[src/rtl/icache_sa.sv]
// icache_sa: N-way set-associative I-cache, true-LRU, multi-beat refill.
// Define ICACHE_SA_STATS_EN to add saturating hitcount/misscount outputs.
module icache_sa #(
  parameter int ADDR_W         = 32,
  parameter int DATA_W         = 32,
  parameter int WAYS           = 2,
  parameter int SETS           = 4,
  parameter int WORDS_PER_LINE = 4
) (
  input  logic              clk,
  input  logic              reset,
  input  logic              ireq,
  input  logic [ADDR_W-1:0] instraddress,
  input  logic [DATA_W-1:0] ifetch,
  input  logic              iready,
  output logic [DATA_W-1:0] instruction,
  output logic              ivalid,
  output logic              hit,
  output logic              miss,
  output logic              fetchreq,
  output logic [ADDR_W-1:0] fetchaddr,
`ifdef ICACHE_SA_STATS_EN
  output logic [31:0]       hitcount,
  output logic [31:0]       misscount,
`endif
  output logic              busy
);
  localparam int OB = $clog2(WORDS_PER_LINE);
  localparam int IB = $clog2(SETS);
  localparam int TB = ADDR_W - OB - IB;
  localparam int AB = (WAYS > 1) ? $clog2(WAYS) : 1;
  localparam logic [AB-1:0] AGE_MAX = AB'(WAYS - 1);
  localparam logic [OB-1:0] LAST_BEAT = OB'(WORDS_PER_LINE - 1);

  typedef enum logic [1:0] {
    S_IDLE, S_LOOKUP, S_REFILL, S_RESPOND
  } state_e;

  state_e state_q, state_d;
  logic [ADDR_W-1:0] addr_q, addr_d;
  logic [OB-1:0] beat_q, beat_d;
  logic [AB-1:0] victim_q, victim_d;
  logic [DATA_W-1:0] word_q, word_d;

  logic valid_q [WAYS][SETS];
  logic valid_d [WAYS][SETS];
  logic [AB-1:0] age_q [WAYS][SETS];
  logic [AB-1:0] age_d [WAYS][SETS];
  logic [TB-1:0] tag_q [WAYS][SETS];
  logic [TB-1:0] tag_d [WAYS][SETS];
  logic [DATA_W-1:0] data_q [WAYS][SETS][WORDS_PER_LINE];
  logic [DATA_W-1:0] data_d [WAYS][SETS][WORDS_PER_LINE];

  logic [OB-1:0] off;
  logic [IB-1:0] idx;
  logic [TB-1:0] tg;
  assign off = addr_q[OB-1:0];
  assign idx = addr_q[OB +: IB];
  assign tg  = addr_q[ADDR_W-1 -: TB];

  logic hit_any, inv_any;
  logic [AB-1:0] hit_way, inv_way, lru_way, lru_age;
  logic promote;
  logic [AB-1:0] pway;

  always_comb begin
    hit_any = 1'b0;
    hit_way = '0;
    inv_any = 1'b0;
    inv_way = '0;
    lru_way = '0;
    lru_age = age_q[0][idx];
    for (int w = 0; w < WAYS; w++) begin
      if (valid_q[w][idx] && tag_q[w][idx] == tg) begin
        hit_any = 1'b1;
        hit_way = AB'(w);
      end
      if (age_q[w][idx] > lru_age) begin
        lru_age = age_q[w][idx];
        lru_way = AB'(w);
      end
    end
    for (int w = WAYS - 1; w >= 0; w--) begin
      if (!valid_q[w][idx]) begin
        inv_any = 1'b1;
        inv_way = AB'(w);
      end
    end
  end

  always_comb begin
    state_d     = state_q;
    addr_d      = addr_q;
    beat_d      = beat_q;
    victim_d    = victim_q;
    word_d      = word_q;
    valid_d     = valid_q;
    tag_d       = tag_q;
    data_d      = data_q;
    promote     = 1'b0;
    pway        = '0;
    instruction = '0;
    ivalid      = 1'b0;
    hit         = 1'b0;
    miss        = 1'b0;
    fetchreq    = 1'b0;
    fetchaddr   = '0;
    busy        = (state_q != S_IDLE);
    unique case (state_q)
      S_IDLE: begin
        if (ireq) begin
          addr_d  = instraddress;
          state_d = S_LOOKUP;
        end
      end
      S_LOOKUP: begin
        if (hit_any) begin
          hit         = 1'b1;
          ivalid      = 1'b1;
          instruction = data_q[hit_way][idx][off];
          promote     = 1'b1;
          pway        = hit_way;
          state_d     = S_IDLE;
        end else begin
          miss     = 1'b1;
          victim_d = inv_any ? inv_way : lru_way;
          // Victim data is overwritten beat by beat, so drop it now.
          valid_d[victim_d][idx] = 1'b0;
          beat_d   = '0;
          state_d  = S_REFILL;
        end
      end
      S_REFILL: begin
        fetchreq  = 1'b1;
        fetchaddr = {tg, idx, beat_q};
        if (iready) begin
          data_d[victim_q][idx][beat_q] = ifetch;
          if (beat_q == off) word_d = ifetch;
          beat_d = beat_q + OB'(1);
          if (beat_q == LAST_BEAT) begin
            valid_d[victim_q][idx] = 1'b1;
            tag_d[victim_q][idx]   = tg;
            promote = 1'b1;
            pway    = victim_q;
            state_d = S_RESPOND;
          end
        end
      end
      S_RESPOND: begin
        ivalid      = 1'b1;
        instruction = word_q;
        state_d     = S_IDLE;
      end
      default: state_d = S_IDLE;
    endcase
  end

  // Ways at or below the promoted age step up (saturating) so that
  // equal post-reset ages separate into a strict order.
  always_comb begin
    age_d = age_q;
    if (promote) begin
      for (int w = 0; w < WAYS; w++) begin
        if (AB'(w) == pway)
          age_d[w][idx] = '0;
        else if (age_q[w][idx] <= age_q[pway][idx] &&
                 age_q[w][idx] != AGE_MAX)
          age_d[w][idx] = age_q[w][idx] + AB'(1);
      end
    end
  end

  always_ff @(posedge clk) begin
    if (reset) begin
      state_q  <= S_IDLE;
      addr_q   <= '0;
      beat_q   <= '0;
      victim_q <= '0;
      word_q   <= '0;
      valid_q  <= '{default: 1'b0};
      age_q    <= '{default: '0};
    end else begin
      state_q  <= state_d;
      addr_q   <= addr_d;
      beat_q   <= beat_d;
      victim_q <= victim_d;
      word_q   <= word_d;
      valid_q  <= valid_d;
      age_q    <= age_d;
    end
  end

  always_ff @(posedge clk) begin
    tag_q  <= tag_d;
    data_q <= data_d;
  end

`ifdef ICACHE_SA_STATS_EN
  logic [31:0] hitcount_q, hitcount_d;
  logic [31:0] misscount_q, misscount_d;

  always_comb begin
    hitcount_d  = hitcount_q;
    misscount_d = misscount_q;
    if (hit && hitcount_q != '1) hitcount_d = hitcount_q + 32'd1;
    if (miss && misscount_q != '1) misscount_d = misscount_q + 32'd1;
  end

  always_ff @(posedge clk) begin
    if (reset) begin
      hitcount_q  <= '0;
      misscount_q <= '0;
    end else begin
      hitcount_q  <= hitcount_d;
      misscount_q <= misscount_d;
    end
  end

  assign hitcount  = hitcount_q;
  assign misscount = misscount_q;
`endif
endmodule

[config.mk]
export PLATFORM = asap7
export DESIGN_NAME = icache_sa
export DESIGN_NICKNAME = d
export VERILOG_FILES = /design/src/rtl/icache_sa.sv
export SDC_FILE = /design/constraint.sdc
export NUM_CORES = 1
export LEC_CHECK = 0
export ABC_AREA = 1
export BUFFER_PORTS_ARGS = -buffer_cell BUFx4_ASAP7_75t_R
export CAP_MARGIN = 40
export CORE_MARGIN = 2
export CORE_UTILIZATION = 40
export CORNER = BC
export DETAILED_ROUTE_END_ITERATION = 10
export GPL_ROUTABILITY_DRIVEN = 0
export SYNTH_ARGS = -nofsm -noshare
export SYNTH_HDL_FRONTEND = slang
export SYNTH_SLANG_ARGS = --single-unit
export TNS_END_PERCENT = 20
[constraint.sdc]
# times in ps, capacitances in fF
create_clock -name clk -period 374 [get_ports clk]
set_clock_uncertainty 15 [all_clocks]
set_input_delay 18.7 -clock clk [delete_from_list [all_inputs] [get_ports clk]]
set_output_delay 18.7 -clock clk [all_outputs]
set_load 10 [all_outputs]
==> results by group, run 1 <==
Synthesis
  • Fraction of the mapped netlist area in compound gates: 29.43%
  • Area of the mapped netlist: 927.4 µm²
  • Simple-Gate Fraction of Synth Area: 20.50%
  • Seq/Total Area, Yosys: 41.91%
  • Post-Synthesis Cells: 7007
  • Adder-cell share of the synthesized area: 0%
  • Ys Warns: 1
  • Mean Syn Cell Area: 0.1324 µm²
  • XOR/XNOR Fraction of Synth Area: 0.6745%
  • Synthesized Nets: 7075
  • Yosys reg bits: 1333
  • Largest family of logic cells by synthesized area: compound AO/OA/AOI/OAI gates
  • Synth unique cells: 36

Setup path
  • Peak fanout along the critical path: 7
  • CP endpoint kind: primary output
  • CP Class: flop to primary output
  • Critical path launch point type: flop
  • Req. time, crit path: 340 ps
  • CP arrival: 467 ps

STA
  • Post-route minimum period: 500.6 ps
  • RSZ-0062 raised after global routing: true
  • Peak Freq: 1.998 GHz
  • Period utilisation layout: 133.8%
  • Slew @ Worst Pin: 192.6 ps
  • Setup ws final: -126.6 ps
  • Rel. slew slack: 39.82%
  • Pins Over Slew Limit: 0
  • Hold Vio Cnt, Final: 0
  • Final setup vio count: 56
  • Final hold slack: 12.13 ps

Cells and area
  • Finished Cell Area: 0.001040 mm²
  • Area Overhead vs Synth: 12.15%
  • # nets final: 7503
  • Commonest non-fill, non-tap cells in the layout: NOR2x1 (1428), DFFHQNx1 (1328), AO21x1 (1160)
  • N_diodes: 0
  • Non-Filler Instances: 7931
  • Final core occ: 45.28%
  • # fillers: 10790
  • Most common cell after layout, fill and taps aside: NOR2x1
  • Fraction of final layout cells sized beyond drive strength 1: 24.76%

Routing
  • DRC: 0
  • Initial DRC count: 1545
  • Vias/cell: 8.046
  • Total wire length: 24050 µm
  • Routed length per instance: 3.032 µm
  • Via Count: 63812
  • Drt first pass iters: 5
  • Highest Signal Layer: M7
  • Detail Route Antenna Nets: 0
  • Wire length on M4: 1934 µm
  • WL M2: 9944 µm
  • WL M3: 11760 µm

Power and ir drop
  • LEAKAGE: 700.1 nW
  • Tot Pwr: 13.74 mW
  • Worst VDD drop: 8.975 mV
  • Pwr/cell area: 13210 mW/mm²

Clock tree
  • CTS H-Tree Depth: 3
  • Clock Latency Late Sink: 80 ps
  • CTS tree: built
  • Root buffer cell: BUFx16f
  • Sink Count: 1333
  • CTS Buf Count: 71
  • Worst-path clk slew: 13 ps
  • Clock Path Buffers: 3

Hold path
  • Worst hold-check path type: primary input to flop

Global route
  • Global route overflow: 0
  • Global-route wire length before repair: 34530 µm
  • Vias in the first global route: 55388
  • Pin count of the biggest net entering global routing: 71
  • GRT Util Overall: 10.19%

Outcome
  • Status: finished with violations
  • Failing checks: negative setup slack

Placement
  • DP Cell Count: 7414
  • Area after DPL: 958.8 µm²
  • Final HPWL from detailed placement: 16110 µm
  • PortBufs: 136

Floorplanning
  • IO Count: 137
  • Die height: 52.15 µm
  • Core area: 0.002297 mm²
  • Die Wd: 52.15 µm
  • # rows: 177
  • Die area: 0.002720 mm²
  • Initial Utilization: 40.38%

Job
  • Max cap viols: 0
## cell families after synthesis
kind of cell,Yosys count
AO/OA/AOI/OAI,2399
flip-flops,1333
XOR/XNOR,39
buffers and inverters,1108
AND/OR/NAND/NOR,2128
## cell type report
type | instances | area [µm²] | share of cell area (%)
timing repair inverter | 1 | 0.08748 | 0.008411
timing repair buffer | 988 | 103.5 | 9.949
multi-input combinational | 4566 | 473.2 | 45.50
sequential | 1333 | 388.8 | 37.38
inverter | 474 | 21.11 | 2.030
clock buffer | 108 | 38.39 | 3.691
clock inverter | 18 | 2.056 | 0.1977
tap | 443 | 12.92 | 1.242
## registers in the layout (all words and copies together), names as in the netlist
name,count
tag_q,224
valid_q,8
age_q,8
word_q,32
addr_q,32
data_q,1024
state_q,2
victim_q,1
beat_q,2
## stage by stage
stage / TNS [ps] / setup WS [ps]
after floorplan: 0 / 20.16
after global placement: -1970 / -49.16
after detailed placement: -2418 / -50.16
final: -4948 / -126.6
after global routing: -6173 / -148.2
after CTS: -4796 / -132.0
## cell usage after synthesis (all sizes together)
library cell	n	area (µm²)
NOR2	1472	129.1
DFFHQN	1333	388.7
AO21	1160	101.5
BUF	634	48.65
NAND2	511	44.94
INV	474	20.79
AOI21	298	34.76
OAI21	217	25.31
OA22	181	26.39
OA221	160	37.32
OA21	134	13.68
OA211	86	10.03
AO221	66	9.623
AND3	50	4.374
OAI22	46	6.707
NAND3	40	6.415
OR2	38	3.324
XOR2	37	5.934
AO22	34	4.461
AOI221	11	2.245
AND2	8	0.6998
NOR3	6	0.9623
AOI22	5	0.7290
OR4	3	0.3062
XNOR2	2	0.3208
AOI211	1	0.1750
## timing repair
action / CTS / global route
cloned: 14 / 6
setup buffers: 24 / 36
hold endpoints to repair: 1105 / 0
pin swaps: 36 / 38
hold buffers: 313 / 0
gates resized for setup: 164 / 80
endpoints found under the setup margin: 152 / 427
## report_power, final
part | switching [mW] | internal, mW | total, mW | leakage [nW]
Sequential | 0.235 | 5.87 | 6.10 | 178
Clock | 2.01 | 3.08 | 5.09 | 40.5
Combinational | 1.32 | 1.22 | 2.54 | 481
## worst max-delay path: stages, from the launching register on
cell and delay, ps:
DFFHQNx3 54, BUFx12f 21, BUFx12f 16, BUFx4f 18
NOR2x1 11, OAI21x1 12, NAND2x1 14, XOR2x2 21
NAND2x1 11, NOR2x1 10, NAND2x1 12, NOR2x1 13
NAND2x2 22, BUFx6f 19, BUFx6f 15, BUFx6f 20
AOI21x1 8, AOI21x1 13, OAI21x1 11, NAND2x1 13
AOI21x1 10, BUFx6f 23
## worst paths after layout
kind / from / cells after the start / slack (ps) / end
worst max-delay path: addr_q[2] / 21 / -127 / instruction[5]
worst max register to register: addr_q[2] / 23 / -52 / age_q[2]
worst min-delay path: ifetch[24] / 4 / 12 / data_q[536]
worst min register to register: data_q[137] / 2 / 30 / data_q[137]
## metal layers
layer / vias to the layer above / track usage [%]
M1: 24147 / -
M2: 36333 / 25.18
M3: 3048 / 21.07
M4: 280 / 1.758
M5: 2 / 1.243
M6: 2 / 0
M7: - / 0
No activity file was read; power rests on OpenSTA's default activity.
==> run 2, diff against run 1 <==
--- a/config.mk
+++ b/config.mk
@@ -5,7 +5,6 @@
 export SDC_FILE = /design/constraint.sdc
 export NUM_CORES = 1
 export LEC_CHECK = 0
-export ABC_AREA = 1
 export BUFFER_PORTS_ARGS = -buffer_cell BUFx4_ASAP7_75t_R
 export CAP_MARGIN = 40
 export CORE_MARGIN = 2
==> run 2 against run 1 <==
Against the previous run: the flow still finishes with violations (negative setup slack); global-route usage rose by 0.80 points; final area fell by 0.76%; hold slack improved by 0.59 ps; core utilization fell by 0.75 points; first-iteration DRC count rose by 14%; register-to-register slack improved by 16 ps; die area rose by 0.60%; combinational power fell by 13%; total power fell by 3.6%; non-clock buffer count fell by 3; sequential cell count did not move.
==> results by group, run 2 <==
Outcome
  • Status: finished with violations (unchanged)
  • Failing checks: negative setup slack (unchanged)

Clock tree
  • Sink Count: 1333 (unchanged)
  • CTS Buf Count: 71 (unchanged)
  • CTS tree: built (unchanged)
  • Clock Latency Late Sink: 83 ps (was 80 ps)
  • Clock Path Buffers: 3 (unchanged)
  • Worst-path clk slew: 17 ps (was 13 ps)
  • CTS H-Tree Depth: 3 (unchanged)
  • Root buffer cell: BUFx16f (unchanged)

Hold path
  • Worst hold-check path type: primary input to flop (unchanged)
  • Hold worst-path end: data_q[672] (was data_q[536])
  • HP Start: ifetch[0] (was ifetch[24])
  • Worst Hold Depth: 5 (was 4)

Setup path
  • Req. time, crit path: 340 ps (about the same)
  • CP most frequent cell: BUFx6f
  • Slowest CP cell: DFFHQNx3 (unchanged)
  • Cell class contributing the biggest share of worst-path delay: compound AO/OA/AOI/OAI gates (was buffers and inverters)
  • CP endpoint kind: primary output (unchanged)
  • CP Class: flop to primary output (unchanged)
  • Crit-path max cell delay: 65 ps (was 54 ps)
  • Crit path from: addr_q[3] (was addr_q[2])
  • Worst-path cell chain: BUFx6f > BUFx12f > BUFx6f > BUFx6f > OA211x2 > AO21x1 > OA21x2 > OA22x2 > AO32x1 > BUFx6f (was BUFx12f > BUFx12f > BUFx4f > NOR2x1 > OAI21x1 > NAND2x1 > XOR2x2 > NAND2x1 > NOR2x1 > NAND2x1 > NOR2x1 > NAND2x2 > BUFx6f > BUFx6f > BUFx6f > AOI21x1 > AOI21x1 > OAI21x1 > NAND2x1 > AOI21x1 > BUFx6f)
  • Worst reg2reg endpoint: age_q[3] (was age_q[2])
  • R2R setup slack: -36 ps (was -52 ps)
  • CP arrival: 496 ps (was 467 ps)
  • R2R Path Start: addr_q[3] (was addr_q[2])
  • Worst r2r path cells: 15 (was 23)
  • Critical path launch point type: flop (unchanged)
  • Peak fanout along the critical path: 96 (was 7)
  • Buf/Inv on CP: 5 (was 7)

Cells and area
  • Largest regs: data_q (1024), tag_q (224) (unchanged)
  • Most common cell after layout, fill and taps aside: DFFHQNx1 (was NOR2x1)
  • N_diodes: 0 (unchanged)
  • Commonest non-fill, non-tap cells in the layout: DFFHQNx1 (1331), NAND2x1 (1112), OA21x2 (896) (was NOR2x1 (1428), DFFHQNx1 (1328), AO21x1 (1160))
  • Max reg flops: 1024 (unchanged)
  • Fraction of final layout cells sized beyond drive strength 1: 37.86% (was 24.76%)
  • Area Overhead vs Synth: 10.57% (was 12.15%)
  • # fillers: 10976 (was 10790)
  • # nets final: 7740 (was 7503)
  • Biggest register: data_q (unchanged)

STA
  • Slew @ Worst Pin: 312.6 ps (was 192.6 ps)
  • Rel. slew slack: 2.318% (was 39.82%)
  • Period utilisation layout: 141.7% (was 133.8%)
  • Final hold slack: 12.72 ps (was 12.13 ps)
  • Peak Freq: 1.887 GHz (was 1.998 GHz)
  • RSZ-0062 raised after global routing: true (unchanged)
  • Post-route minimum period: 529.9 ps (was 500.6 ps)
  • Pins Over Slew Limit: 0 (unchanged)
  • Hold Vio Cnt, Final: 0 (unchanged)
  • Final setup vio count: 57 (was 56)
  • Setup ws final: -155.9 ps (was -126.6 ps)

Synthesis
  • Synthesized Nets: 7430 (was 7075)
  • Synth area leaders: DFFHQNx1 (42%), NAND2x1 (11%), OA21x2 (9.8%) (was DFFHQNx1 (42%), NOR2x1 (14%), AO21x1 (11%))
  • Ys Warns: 1 (unchanged)
  • Yosys reg bits: 1333 (unchanged)
  • Ys async rst share: 0% (unchanged)
  • Area leader, netlist: DFFHQNx1 (unchanged)
  • Area of the mapped netlist: 933.4 µm² (was 927.4 µm²)
  • Commonest cells in the netlist: DFFHQNx1 (1333), NAND2x1 (1127), OA21x2 (896), AO21x1 (830), BUFx2 (718) (was NOR2x1 (1467), DFFHQNx1 (1333), AO21x1 (1160), BUFx2 (572), NAND2x1 (507))
  • Mean Syn Cell Area: 0.1268 µm² (was 0.1324 µm²)
  • Most numerous cell in the Yosys netlist: DFFHQNx1 (was NOR2x1)
  • Seq/Total Area, Yosys: 41.64% (was 41.91%)
  • Post-Synthesis Cells: 7362 (was 7007)
  • Share of the synthesized area in the top cell type: 41.64% (was 41.91%)
  • Synth unique cells: 38 (was 36)
  • Top_reg_cell synth: DFFHQNx1 (unchanged)

Power and ir drop
  • NetSw: 3.278 mW (was 3.572 mW)
  • Combinational share of power: 16.8% (was 18.5%)
  • Cell Int Power: 9.961 mW (was 10.17 mW)
  • LEAKAGE: 770.3 nW (was 700.1 nW)
  • Power share of the sequential group: 44.8% (was 44.4%)
  • Clock Power Share: 38.4% (was 37.1%)
  • Pwr/cell area: 12830 mW/mm² (was 13210 mW/mm²)
  • Worst VDD drop: 9.431 mV (was 8.975 mV)
  • Tot Pwr: 13.24 mW (was 13.74 mW)
  • Sw Ratio: 24.76% (was 26.00%)

Floorplanning
  • Die height: 52.31 µm (was 52.15 µm)
  • Die area: 0.002736 mm² (was 0.002720 mm²)
  • Die Wd: 52.31 µm (was 52.15 µm)
  • Initial Utilization: 40.28% (was 40.38%)
  • Core area: 0.002318 mm² (was 0.002297 mm²)
  • IO Count: 137 (unchanged)
  • # rows: 178 (was 177)

Routing
  • Routed length per instance: 3.185 µm (was 3.032 µm)
  • Drt first pass iters: 4 (was 5)
  • Via Count: 68737 (was 63812)
  • Total wire length: 26030 µm (was 24050 µm)
  • Initial DRC count: 1756 (was 1545)
  • Detail Route Antenna Nets: 0 (unchanged)
  • Vias/cell: 8.409 (was 8.046)
  • DRC: 0 (unchanged)

Placement
  • PortBufs: 136 (unchanged)
  • Setup WS pre-CTS: -71.83 ps (was -50.16 ps)
  • Final HPWL from detailed placement: 16670 µm (was 16110 µm)

Global route
  • GRT Util Overall: 10.99% (was 10.19%)
  • Vias in the first global route: 58950 (was 55388)
  • Global route overflow: 0 (unchanged)
  • Global-route wire length before repair: 37240 µm (was 34530 µm)
  • Pin count of the biggest net entering global routing: 125 (was 71)

Job
  • Max cap viols: 0 (unchanged)
==> run 2: changes by cell type after synthesis, sizes merged, moves of 160 or more <==
| cell | change |
|---|---|
| NAND2 | +617 |
| OA211 | +502 |
| OA21 | +762 |
| OA221 | -160 |
| AO21 | -330 |
| AND3 | +164 |
| NOR2 | -1169 |
==> run 2: final cells by class <==
class / count / area, µm² / share of cell area (%)
well taps: 446 / 13.01 / 1.260
inverters: 569 / 25.00 / 2.423
flip-flops and latches: 1333 / 388.8 / 37.67
clock buffers: 114 / 38.17 / 3.698
clock inverters: 15 / 2.377 / 0.2303
repair buffers: 985 / 97.92 / 9.487
multi-input cells: 4712 / 466.9 / 45.24
==> run 2: stage by stage <==
step	instances	utilization (%)	setup TNS (ps)	instance area, µm²
finish	8174	44.53	-5559	1032
global route	8174	44.53	-5933	1032
CTS	8169	44.44	-5619	1030
detailed placement	7670	41.35	-2585	958.3
global placement	7670	41.35	-2555	958.3
floorplan	7362	-	-24.05	936.1
==> run 2: power by group through the flow <==
stage               sequential [mW]  clock [mW]  combinational, mW
floorplan                      6.10           0               1.77
global placement               6.12           0               2.08
detailed placement             6.12           0               2.08
CTS                            5.94        5.11               2.18
global route                   5.94        5.26               2.29
finish                         5.93        5.08               2.22
==> run 2: logic make-up after synthesis <==
| logic type | Yosys count | synth area share, % |
|---|---|---|
| buffers and inverters | 1317 | 8.596 |
| AOI/OAI and AO/OA | 2716 | 30.53 |
| and+or+nand+nor | 1967 | 18.73 |
| DFF | 1333 | 41.64 |
| xor gates and xnor gates | 29 | 0.4983 |
==> run 2: per-layer routing <==
layer	vias to the layer above	part of all wire, %	global-route usage, %	wire length [µm]
M4	268	11	3.027	2807
M7	-	0	0	0
M3	4072	48	22.43	12580
M1	25411	-	-	-
M5	4	1.5	1.239	395
M2	38982	39	26.61	10240
M6	0	0.031	0	8
==> run 2: tightest hold or removal path, stage by stage <==
cell    delay [ps]
BUFx2           10
BUFx2           12
BUFx4           17
BUFx2           35
OA21x2          26
==> run 2: repair_timing <==
action / 4_1_cts / 5_1_grt
endpoints found under the hold margin: 1112 / 0
setup buffers: 4 / 2
resized for setup: 114 / 33
gates cloned: 6 / 2
pin swaps: 36 / 26
hold buffers: 360 / 0
setup endpoints to repair: 55 / 60
==> run 2: worst max path at each step <==
stage                            to  slack (ps)  depth (start not counted)
CTS                  instruction[3]        -157                         14
detailed placement   instruction[3]         -72                         15
finish              instruction[10]        -156                         10
floorplan                 beat_q[1]          -4                         13
global route         instruction[2]        -160                         15
global placement     instruction[3]         -72                         15
==> run 3, diff against run 2 <==
--- a/config.mk
+++ b/config.mk
@@ -7,9 +7,9 @@
 export LEC_CHECK = 0
 export BUFFER_PORTS_ARGS = -buffer_cell BUFx4_ASAP7_75t_R
 export CAP_MARGIN = 40
-export CORE_MARGIN = 2
 export CORE_UTILIZATION = 40
 export CORNER = BC
+export CTS_BUF_LIST = BUFx8_ASAP7_75t_R BUFx16f_ASAP7_75t_R
 export DETAILED_ROUTE_END_ITERATION = 10
 export GPL_ROUTABILITY_DRIVEN = 0
 export SYNTH_ARGS = -nofsm -noshare
==> run 3 against run 2 <==
Against the previous run: the run still ends with negative setup slack unresolved; sequential cell count stayed put; die area down 7.5%; clock-buffer cell count is 26 lower; global-route usage up 0.94 points; critical path type unchanged; core utilization shrank 0.54 points; largest cell class unchanged; wire length grew 1.0%; critical path depth is 1 lower; sequential power about the same; final cell count is 0.37% lower; sequential share of layout area grew 0.42 points; register-to-register slack gained 3 ps; via count grew 0.99%.
==> results by group, run 3 (synthesis gave the netlist of run 2 again) <==
Outcome
  • Status: finished with violations (unchanged)
  • Failing checks: negative setup slack (unchanged)

STA
  • Rel. slew slack: 1.712% (was 2.318%)
  • Post-route minimum period: 553.7 ps (was 529.9 ps)
  • Setup ws final: -179.7 ps (was -155.9 ps)
  • Period utilisation layout: 148.1% (was 141.7%)
  • RSZ-0062 raised after global routing: true (unchanged)
  • Pins Over Slew Limit: 0 (unchanged)
  • Hold Vio Cnt, Final: 0 (unchanged)
  • Final setup vio count: 72 (was 57)
  • Slew @ Worst Pin: 314.5 ps (was 312.6 ps)
  • Peak Freq: 1.806 GHz (was 1.887 GHz)
  • Final hold slack: 15.35 ps (was 12.72 ps)

Cells and area
  • Commonest non-fill, non-tap cells in the layout: DFFHQNx1 (1331), NAND2x1 (1113), OA21x2 (896) (was DFFHQNx1 (1331), NAND2x1 (1112), OA21x2 (896))
  • Fraction of final layout cells sized beyond drive strength 1: 37.46% (was 37.86%)
  • # nets final: 7711 (was 7740)
  • Biggest register: data_q (unchanged)
  • N_diodes: 0 (unchanged)
  • Area Overhead vs Synth: 9.357% (was 10.57%)
  • # fillers: 10996 (was 10976)
  • Max reg flops: 1024 (unchanged)
  • Largest regs: data_q (1024), tag_q (224) (unchanged)
  • Most common cell after layout, fill and taps aside: DFFHQNx1 (unchanged)
  • Final core occ: 43.99% (was 44.53%)
  • Finished Cell Area: 0.001021 mm² (was 0.001032 mm²)

Global route
  • Global route overflow: 0 (unchanged)
  • GRT Util Overall: 11.93% (was 10.99%)
  • Global-route wire length before repair: 37440 µm (was 37240 µm)
  • Pin count of the biggest net entering global routing: 113 (was 125)
  • Vias in the first global route: 59139 (was 58950)

Routing
  • Routed length per instance: 3.229 µm (was 3.185 µm)
  • Drt first pass iters: 6 (was 4)
  • Vias/cell: 8.523 (was 8.409)
  • Via Count: 69415 (was 68737)
  • Total wire length: 26300 µm (was 26030 µm)
  • DRC: 0 (unchanged)
  • Detail Route Antenna Nets: 0 (unchanged)
  • Initial DRC count: 1621 (was 1756)

Placement
  • Final HPWL from detailed placement: 16650 µm (was 16670 µm)
  • PortBufs: 136 (unchanged)
  • Setup WS pre-CTS: -73.58 ps (was -71.83 ps)
  • Area after DPL: 956.7 µm² (was 958.3 µm²)

Floorplanning
  • Die area: 0.002531 mm² (was 0.002736 mm²)
  • # rows: 178 (unchanged)
  • Die height: 50.31 µm (was 52.31 µm)
  • Core area: 0.002320 mm² (was 0.002318 mm²)
  • Die Wd: 50.31 µm (was 52.31 µm)
  • IO Count: 137 (unchanged)
  • Initial Utilization: 40.23% (was 40.28%)

Power and ir drop
  • LEAKAGE: 755.3 nW (was 770.3 nW)
  • Combinational share of power: 18.2% (was 16.8%)
  • Clock Power Share: 33.6% (was 38.4%)
  • Tot Pwr: 12.29 mW (was 13.24 mW)
  • Pwr/cell area: 12040 mW/mm² (was 12830 mW/mm²)
  • NetSw: 3.273 mW (was 3.278 mW)
  • Power share of the sequential group: 48.2% (was 44.8%)
  • Worst VDD drop: 7.289 mV (was 9.431 mV)
  • Sw Ratio: 26.64% (was 24.76%)
  • Cell Int Power: 9.012 mW (was 9.961 mW)

Setup path
  • CP Class: flop to primary output (unchanged)
  • Critical path launch point type: flop (unchanged)
  • Peak fanout along the critical path: 91 (was 96)
  • Req. time, crit path: 340 ps (about the same)
  • R2R setup slack: -32 ps (was -36 ps)
  • CP endpoint kind: primary output (unchanged)
  • CP arrival: 520 ps (was 496 ps)

Clock tree
  • Root buffer cell: BUFx16f (unchanged)
  • CTS H-Tree Depth: 3 (unchanged)
  • Sink Count: 1333 (unchanged)
  • CTS Buf Count: 71 (unchanged)
  • Clock Latency Late Sink: 79 ps (was 83 ps)
  • Worst-path clk slew: 20 ps (was 17 ps)
  • CTS tree: built (unchanged)
  • Clock Path Buffers: 3 (unchanged)

Job
  • Max cap viols: 0 (unchanged)

Hold path
  • Worst hold-check path type: primary input to flop (unchanged)
-- run 3: cell count changes in the layout (fill, tap and decap cells not counted), moves of 3 or more --
cell and change:
INVx1 +10, BUFx8 +8, INVx2 +15, BUFx24 -70, BUFx4f -14, BUFx4 +7, BUFx6f -19, INVx5 -3
BUFx2 -33, BUFx12 -10, CKINVDCx5p33 +3, BUFx16f +76
-- run 3: critical path, stage by stage, from the launching register on --
cell,delay (ps)
DFFHQNx3,54
BUFx6f,20
BUFx3,33
BUFx6f,22
OA211x2,91
OR4x1,28
OA21x2,14
OA22x2,18
AO31x2,17
BUFx4,25
-- run 3: power by group through the flow --
stage | clock, mW | combinational, mW | sequential (mW)
after floorplan | 0 | 1.77 | 6.10
after global placement | 0 | 2.08 | 6.12
after detailed placement | 0 | 2.08 | 6.12
after CTS | 4.14 | 2.18 | 5.94
after global routing | 4.28 | 2.30 | 5.93
final | 4.13 | 2.23 | 5.93
-- run 3: area by class of cell --
class	count	area, µm²	area share, %
inverter	569	25.09	2.458
clock buffer	88	27.06	2.651
tap	446	13.01	1.274
sequential	1333	388.8	38.09
multi-input combinational	4712	466.9	45.74
clock inverter	40	3.980	0.3899
timing repair buffer	956	95.99	9.404
-- run 3: path summary, 6_finish.rpt --
kind | start | to | cells after the start
worst max-delay path | addr_q[2] | instruction[18] | 9
worst min-delay path | ifetch[25] | data_q[217] | 4
worst max register to register | addr_q[3] | age_q[2] | 14
worst min register to register | tag_q[148] | tag_q[148] | 1
-- run 3: metal layers --
layer	track usage (%)	wire length (µm)	vias up
M1	-	-	25352
M2	29.81	10530	39527
M6	0	0	4
M5	1.317	361	6
M4	2.578	2701	246
M3	24.28	12700	4280
M7	0.01735	7	-
-- run 3: per-stage QoR --
| step | TNS [ps] | instances |
|---|---|---|
| floorplan | -24.05 | 7362 |
| global placement | -2256 | 7655 |
| detailed placement | -2256 | 7657 |
| CTS | -6226 | 8124 |
| global route | -5934 | 8144 |
| finish | -5875 | 8144 |
-- run 3: what timing repair did --
action,in CTS,in global routing
pin swaps,17,21
hold buffers,332,0
resized for setup,64,88
hold endpoints to repair,1114,0
endpoints found under the setup margin,92,461
gates cloned,3,6
setup buffers,4,12
